File: config.mk
export PLATFORM = ihp-sg13g2
export DESIGN_NAME = led_pwm_fader
export DESIGN_NICKNAME = d
export VERILOG_FILES = /design/src/rtl/led_pwm_fader.sv
export SDC_FILE = /design/constraint.sdc
export NUM_CORES = 1
export LEC_CHECK = 0
export BUFFER_PORTS_ARGS = -buffer_cell sg13g2_buf_2
export CORE_AREA = 17 17 96 99
export CTS_CLUSTER_DIAMETER = 200
export CTS_CLUSTER_SIZE = 5
export DETAILED_ROUTE_END_ITERATION = 10
export DIE_AREA = 0 0 113 116
export GPL_TIMING_DRIVEN = 0
export MAX_ROUTING_LAYER = Metal4
export PLACE_DENSITY = 0.69
export SYNTH_ARGS = -nofsm -noshare
export SYNTH_HDL_FRONTEND = slang
export SYNTH_SLANG_ARGS = --single-unit
File: constraint.sdc
create_clock -name clk -period 1.4 [get_ports clk]
set_clock_uncertainty 0.05 [all_clocks]
set_input_delay 0.14 -clock clk [delete_from_list [all_inputs] [get_ports clk]]
set_output_delay 0.14 -clock clk [all_outputs]
set_load 0.05 [all_outputs]
File: src/rtl/led_pwm_fader.sv
// PWM output stage for the LED pattern generator: caps brightness at level_max.
// Define LED_PWM_FADE_EN to ramp each channel by one level per step tick instead of hard switching.
module led_pwm_fader #(
    parameter int NCH         = 2,
    parameter int PWM_BITS    = 8,
    parameter int STEP_CYCLES = 48_828
) (
    input  logic                clk,
    input  logic                rst_n,
    input  logic [NCH-1:0]      led_in,
    input  logic [PWM_BITS-1:0] level_max,
    output logic [NCH-1:0]      led_out,
    output logic                busy
);
    // PWM counter wraps after 2^PWM_BITS-2 so that full scale means constant on
    localparam logic [PWM_BITS-1:0] PWM_LAST = {{(PWM_BITS-1){1'b1}}, 1'b0};

    logic [NCH-1:0]      led_q_reg;
    logic [PWM_BITS-1:0] pwm_cnt_reg;
    logic [NCH-1:0]      busy_vec;

    always_ff @(posedge clk or negedge rst_n) begin
        if (!rst_n) begin
            led_q_reg   <= '0;
            pwm_cnt_reg <= '0;
        end else begin
            led_q_reg   <= led_in;
            pwm_cnt_reg <= (pwm_cnt_reg == PWM_LAST) ? '0 : pwm_cnt_reg + PWM_BITS'(1);
        end
    end

`ifdef LED_PWM_FADE_EN
    localparam int STEP_W = (STEP_CYCLES > 1) ? $clog2(STEP_CYCLES) : 1;
    localparam logic [STEP_W-1:0] STEP_LAST = STEP_W'(STEP_CYCLES - 1);

    logic [STEP_W-1:0] step_cnt_reg;
    logic              step_tick;

    // Free-running prescaler; input changes never restart it
    assign step_tick = (step_cnt_reg == STEP_LAST);

    always_ff @(posedge clk or negedge rst_n) begin
        if (!rst_n) begin
            step_cnt_reg <= '0;
        end else begin
            step_cnt_reg <= step_tick ? '0 : step_cnt_reg + STEP_W'(1);
        end
    end
`endif

    genvar gi;
    generate
        for (gi = 0; gi < NCH; gi++) begin : g_ch
            logic [PWM_BITS-1:0] target;
            logic [PWM_BITS-1:0] level_reg;
            logic [PWM_BITS-1:0] level_next;
            logic                led_out_reg;

            assign target       = led_q_reg[gi] ? level_max : '0;
            assign busy_vec[gi] = (level_reg != target);

`ifdef LED_PWM_FADE_EN
            // Move one step toward target; reversals continue from the current level
            always_comb begin
                level_next = level_reg;
                if (step_tick) begin
                    if (level_reg < target) begin
                        level_next = level_reg + PWM_BITS'(1);
                    end else if (level_reg > target) begin
                        level_next = level_reg - PWM_BITS'(1);
                    end
                end
            end
`else
            assign level_next = target;
`endif

            always_ff @(posedge clk or negedge rst_n) begin
                if (!rst_n) begin
                    level_reg   <= '0;
                    led_out_reg <= 1'b0;
                end else begin
                    level_reg   <= level_next;
                    led_out_reg <= (pwm_cnt_reg < level_reg);
                end
            end

            assign led_out[gi] = led_out_reg;
        end
    endgenerate

    assign busy = |busy_vec;

endmodule

Yosys cells after proc, flatten, opt, wreduce, memory -nomap -nowiden
Index checks and enable logic that the tools add are counted.

word-level totals
  flip-flop bits (word level) = 28
  input bits = 12
  output and inout port bits = 3

cells by class
  add/sub/neg operators = 1
  magnitude comparators = 2
  eq/ne operators = 3
  mux-type cells = 3
  reductions and logical operators = 1

operators with widths
  kind                   count
  $mux W8                3
  $lt A8 B8 Y1           2
  $ne A8 B8 Y1           2
  $add A8 B1 Y8 const B  1
  $eq A8 B8 Y1 const B   1
  $reduce_or A2 Y1       1

Logic depth before layout (Yosys ltp)
Gate-level depths: netlist (run 1).

  depth after elaboration = 3
  gate-level depth with buffers = 7

Worst setup path after synthesis (run 1)
Ideal clock, no wire load.

  kind = flip-flop to output port
  start point = register led_q_reg[0]
  end point = output port busy
  data arrival time = 1.017 ns
  data required time = 1.210 ns
  setup slack = 0.193 ns
  stages on the path, launching flop included = 7
  cell sequence = dfrbpq_1 buf_8 and2_2 xnor2_1 and4_1 nand4_1 or4_1

between the ends
  cells in the longest elaborated chain, start to end = 3

RTL lines
  element                    line  source
  start: declaration         18    logic [NCH-1:0] led_q_reg;
  start signal: assignment   27    led_q_reg <= led_in;
  $mux W8                    59    assign target = led_q_reg[gi] ? level_max : '0;
  net g_ch[0].level_next[0]  56    logic [PWM_BITS-1:0] level_next;
  $ne A8 B8 Y1               60    assign busy_vec[gi] = (level_reg != target);
  $reduce_or A2 Y1           92    assign busy = |busy_vec;
  end: declaration           13    output logic busy

The timed path passes the listed nets, and every way through them passes these cells.

Worst setup path in the final report (run 1)
Same ends and word-level chain as after synthesis.

==> results of run 1 <==
==> final timing paths <==
kind | from | endpoint | slack (ps) | cells after the start
worst max-delay path | led_q_reg[0]$_DFF_PN0_ | busy | -30 | 7
worst min-delay path | level_max[3] | g_ch[0].level_reg[3]$_DFF_PN0_ | 60 | 2
worst max register to register | pwm_cnt_reg[6]$_DFF_PN0_ | g_ch[0].led_out_reg$_DFF_PN0_ | 220 | 7
worst min register to register | led_q_reg[1]$_DFF_PN0_ | g_ch[1].level_reg[6]$_DFF_PN0_ | 280 | 1
max in group asynchronous | rst_n | g_ch[1].level_reg[3]$_DFF_PN0_ | 700 | 3
min in group asynchronous | rst_n | g_ch[1].level_reg[7]$_DFF_PN0_ | 290 | 2
==> cell usage after synthesis, types with 4 or more instances <==
library cell	number
dfrbpq_1	28
o21ai_1	28
nor2b_1	19
and2_1	17
nor2_1	13
nand2b_1	12
inv_1	10
nand2_1	10
xnor2_1	10
a22oi_1	8
nand3_1	8
buf_2	7
a221oi_1	4
buf_1	4
nor3_1	4
==> critical path, stage by stage, from the launching register on <==
cell and delay, ps:
dfrbpq_1 200, buf_8 80, and2_2 100, xnor2_1 90
and4_1 150, nand4_1 110, or4_1 210, buf_8 110
==> routing by layer <==
metal   up-vias  wire (microns)
Metal5        -               0
Metal4        0              83
Metal3       21            2150
Metal2      625            2730
Metal1      784               -
==> cells by family (layout without fill, tap and decap cells) <==
| kind of cell | after synthesis | after routing | share of synthesized area |
|---|---|---|---|
| AO/OA/AOI/OAI | 44 | 44 | 0.144 |
| XOR/XNOR | 10 | 10 | 0.0478 |
| buffers and inverters | 22 | 58 | 0.0562 |
| flip-flops | 28 | 28 | 0.452 |
| multiplexers | 2 | 2 | 0.0119 |
| AND/OR/NAND/NOR | 96 | 96 | 0.288 |
==> power by group <==
part / internal, mW / switching (mW) / total, mW
Sequential: 1.10 / 0.0199 / 1.12
Clock: 0.132 / 0.168 / 0.300
Combinational: 0.0759 / 0.0774 / 0.153
Total: 1.30 / 0.265 / 1.57
==> area by class of cell <==
type | count | area [sq um] | area share
plain buffers | 12 | 116 | 0.0340
clock buffers | 5 | 72.6 | 0.0213
inverters | 10 | 54.4 | 0.0160
multi-input cells | 152 | 1500 | 0.438
flip-flops and latches | 28 | 1370 | 0.403
repair buffers | 31 | 299 | 0.0878
==> per-stage QoR <==
| stage | instance area (sq um) | hold WS [ps] | total power, mW | util |
|---|---|---|---|---|
| detailed placement | 3250 | 184 | 1.27 | 0.520 |
| CTS | 3400 | 51.5 | 1.58 | 0.544 |
| floorplan | 3040 | 122 | 1.22 | - |
| global placement | 3160 | 181 | 1.27 | 0.506 |
| finish | 3410 | 59.3 | 1.57 | 0.546 |
| global route | 3410 | 48.8 | 1.62 | 0.546 |
==> repair_timing <==
action | CTS | global route
resized for setup | 5 | 1
pin swaps | 3 | 0
setup endpoints to repair | 1 | 1
hold endpoints to repair | 2 | 0
setup buffers | 3 | 0
hold buffers | 2 | 0
==> flow_summary.toml, run 1 <==
[status]
status = "complete, but fails checks"
violations = "setup timing"

[power]
ir_drop_mv = 4.45
power_density_mw_per_mm2 = 460
p_leak_nw = 194

[clock_tree]
clk_pin_slew_ps = 50
clock_path_buffers = 2
clockRootBuffer = "buf_4"
htreeDepth = 2
cts.sinks = 28
cts_made_buffers = 5
cts_tree = "built"
clock_latency_ps = 190

[floorplanning]
initial_core_util = 0.486
rows = 21
die_x_microns = 113
die_h_microns = 116
ios = 15
dieArea_sq_mm = 0.0131
n_tap_cell = 0
coreArea_sq_mm = 0.00625

[logic_synthesis]
synth.net_count = 214
yosysTopAreaCell = "dfrbpq_1"
yosys_register_bits = 28
synth_area_per_cell_sq_um = 15.0
yosys-top-cells-area = "dfrbpq_1, o21ai_1, nor2b_1"
syn_inst = 202
yosys.area.top_type_share = 0.452
syn-cell-area_sq_mm = 0.00304
ys.flop_type = "dfrbpq_1"
yosys_warnings = 1
synth_cell_types = 26
yosysSeqAreaShare = 0.452

[routing]
vias = 1430
routed_wl_microns = 4960
drcViolationCount = 0
ant_nets = 0
dr.pass1.iters = 4
viasPerCell = 6.01
drt_iter0_markers = 88
wire_per_inst_microns = 20.8

[global_route]
busiest_layer = "Metal2"
gr-usage-all-layers = 0.0770
use_metal4 = 0
use_metal2 = 0.137
grt_max_degree = 9
metal3_usage = 0.0905
grt_pass1_vias = 1469
grt_antenna_before_repair = 0
overflow = 0
grt_pass1_wl_microns = 8400

[worst_setup_path]
cp-start-kind = "flop"
arrival_ps = 1240
cp_max_fo = 8
cp.required_ps = 1210
setup.worst_path.end_class = "primary output"
critPathKind = "reg -> out"

[place]
hpwlAfterDp_microns = 3820
io_buffers = 14
place.gp.congestion = 0.579
pre_cts_ws_ps = -51.0
place_inst = 228

[sta]
relSlewSlack = 0.910
rsz0062_at_grt = "yes"
slew_violations = 0
hold_viol_final = 0
fin_tns_setup_ps = -32.1
fin_ws_ps = -32.1
drv_fanout = 0
worst_pin_slew_ps = 225
finalSetupViolCount = 1
max_freq_mhz = 698
fin_crit_ps = 1430
timing.final.crit_share = 1.02

[final_layout]
layout-drive-gt1-share = 0.126
largest_reg_flops = 16
final_cells = 238
antennaDiodeCount = 0
fillers = 362
most-common-layout-cells = "o21ai_1, dfrbpq_1, buf_2"
syn_to_final_growth_pct = 12.3
nets = 252
final_common_cell = "o21ai_1"

[hold_path]
holdCritPathClass = "in -> reg"

[job]
maxCapViolations = 0
(Power assumes the default switching activity.)
==> inputs of run 2 (changes only) <==
--- a/config.mk
+++ b/config.mk
@@ -12,8 +12,10 @@
 export DETAILED_ROUTE_END_ITERATION = 10
 export DIE_AREA = 0 0 113 116
 export GPL_TIMING_DRIVEN = 0
+export HOLD_SLACK_MARGIN = 0.05
 export MAX_ROUTING_LAYER = Metal4
 export PLACE_DENSITY = 0.69
+export RECOVER_POWER = 100
 export SYNTH_ARGS = -nofsm -noshare
 export SYNTH_HDL_FRONTEND = slang
 export SYNTH_SLANG_ARGS = --single-unit
==> run 2 against run 1 <==
- the flow still finishes with violations (setup timing)
- clock-buffer cell count is the same
- power is essentially flat
- first-iteration DRC count shrank 27%
- largest power group unchanged
- global-route usage is the same
- non-clock buffer count grew 1
==> flow_summary.toml, run 2 (same netlist as run 1, synthesis figures left out) <==
[final_layout]
layout-drive-gt1-share = 0.121
syn_to_final_growth_pct = 12.8
fillers = 358
most-common-layout-cells = "o21ai_1, dfrbpq_1, buf_1, buf_2, nor2b_1"
nets = 253
final_common_cell = "o21ai_1"
largest_reg_flops = 16
final_area_sq_mm = 0.00343
antennaDiodeCount = 0

[sta]
timing.final.crit_share = 1.02
fin_crit_ps = 1430
fin_ws_ps = -31.9
relSlewSlack = 0.910
max_freq_mhz = 698
drv_fanout = 0
hold_viol_final = 0
worst_pin_slew_ps = 225
slew_violations = 0
rsz0062_at_grt = "yes"
finalSetupViolCount = 1

[power]
p_seq_frac = 0.711
p_leak_nw = 194
pwr-share-comb = 0.098
power_density_mw_per_mm2 = 458
switchingPower_mw = 0.265
switching_share = 0.169
clkPwrFrac = 0.191
intPower_mw = 1.31
ir_drop_mv = 4.45

[clock_tree]
clk_pin_slew_ps = 50
clock_latency_ps = 190
cts_made_buffers = 5
clockRootBuffer = "buf_4"
cts_tree = "built"
htreeDepth = 2
cts.sinks = 28
clock_path_buffers = 2

[worst_setup_path]
cp.required_ps = 1210
reg2reg_slack_ps = 210
timing.rr.end = "g_ch[0].led_out_reg$_DFF_PN0_"
cp-endpoint = "busy"
setup.worst_path.end_class = "primary output"
startpoint = "led_q_reg[0]$_DFF_PN0_"
critPathKind = "reg -> out"
crit-reg2reg-launch = "pwm_cnt_reg[6]$_DFF_PN0_"
cp-start-kind = "flop"
arrival_ps = 1240
cp_max_fo = 8
worstRegToRegCells = 7

[routing]
ant_nets = 0
wl_metal2_microns = 2690
top_layer_used = "Metal4"
drcViolationCount = 0
wire_per_inst_microns = 20.7
drt_iter0_markers = 64
viasPerCell = 5.95
vias = 1422
dr_wl_metal3_microns = 2150
routed_wl_microns = 4940
wl_metal4_microns = 101
dr.pass1.iters = 4

[status]
status = "complete, but fails checks"
violations = "setup timing"

[job]
maxCapViolations = 0

[global_route]
grt_pass1_wl_microns = 8400
overflow = 0
grt_pass1_vias = 1469
grt_max_degree = 9
grt_antenna_before_repair = 0
gr-usage-all-layers = 0.0770

[place]
hpwlAfterDp_microns = 3820
io_buffers = 14
place.gp.congestion = 0.579
postPlaceCellArea_sq_mm = 0.00325
pre_cts_ws_ps = -51.0

[floorplanning]
coreArea_sq_mm = 0.00625
die_x_microns = 113
n_tap_cell = 0
die_h_microns = 116
rows = 21
ios = 15
dieArea_sq_mm = 0.0131
initial_core_util = 0.486

[hold_path]
holdCritPathClass = "in -> reg"
hold_depth = 2
-- run 2: cell types whose count changed in the layout (fill, tap and decap cells not counted) --
cell,previous run,this run
buf_1,18,19
buf_2,20,19
dlygate4sd3_1,2,3
-- run 2: how the worst min path moves through the flow --
stage,start,end,slack (ps)
finish,level_max[1],g_ch[0].level_reg[1]$_DFF_PN0_,60
global placement,led_in[1],led_q_reg[1]$_DFF_PN0_,180
floorplan,led_in[0],led_q_reg[0]$_DFF_PN0_,120
detailed placement,led_in[1],led_q_reg[1]$_DFF_PN0_,180
CTS,level_max[3],g_ch[0].level_reg[3]$_DFF_PN0_,50
global route,level_max[1],g_ch[0].level_reg[1]$_DFF_PN0_,50
-- run 2: repair_timing --
| action | 4_1_cts | 5_1_grt |
|---|---|---|
| gates resized for setup | 5 | 1 |
| hold buffers | 2 | 1 |
| pin swaps | 3 | 0 |
| setup endpoints to repair | 1 | 1 |
| setup buffers | 3 | 0 |
| hold endpoints to repair | 2 | 1 |
-- run 2: layout make-up --
type / count / area, sq um / area share
repair buffers: 32 / 314 / 0.0916
plain buffers: 12 / 116 / 0.0339
flip-flops and latches: 28 / 1370 / 0.401
clock buffers: 5 / 72.6 / 0.0212
multi-input cells: 152 / 1500 / 0.436
inverters: 10 / 54.4 / 0.0159
-- run 2: critical path: stages (launching register included) --
cell,delay (ps)
dfrbpq_1,200
buf_8,80
and2_2,100
xnor2_1,90
and4_1,150
nand4_1,110
or4_1,210
buf_8,110
-- run 2: routing by layer --
layer,up-vias,global-route usage
Metal3,17,0.0905
Metal5,-,-
Metal1,786,-
Metal2,619,0.137
Metal4,0,0
-- run 2: power by group through the flow --
| stage | registers (mW) | logic (mW) | clock network (mW) |
|---|---|---|---|
| finish | 1.12 | 0.154 | 0.300 |
| global route | 1.12 | 0.171 | 0.336 |
| CTS | 1.12 | 0.152 | 0.311 |
| detailed placement | 1.13 | 0.145 | 0 |
| global placement | 1.13 | 0.138 | 0 |
| floorplan | 1.12 | 0.0960 | 0 |
-- run 2: through the flow --
stage          utilization  setup TNS, ps  std cells  power (mW)  hold slack, ps
2_1_floorplan            -              0        202        1.22             122
3_3_place_gp         0.506              0        216        1.27             181
3_5_place_dp         0.520          -51.0        228        1.27             184
4_1_cts              0.544          -45.0        238        1.58            51.5
5_1_grt              0.548           -128        239        1.63            54.1
6_report             0.548          -31.9        239        1.57            61.4
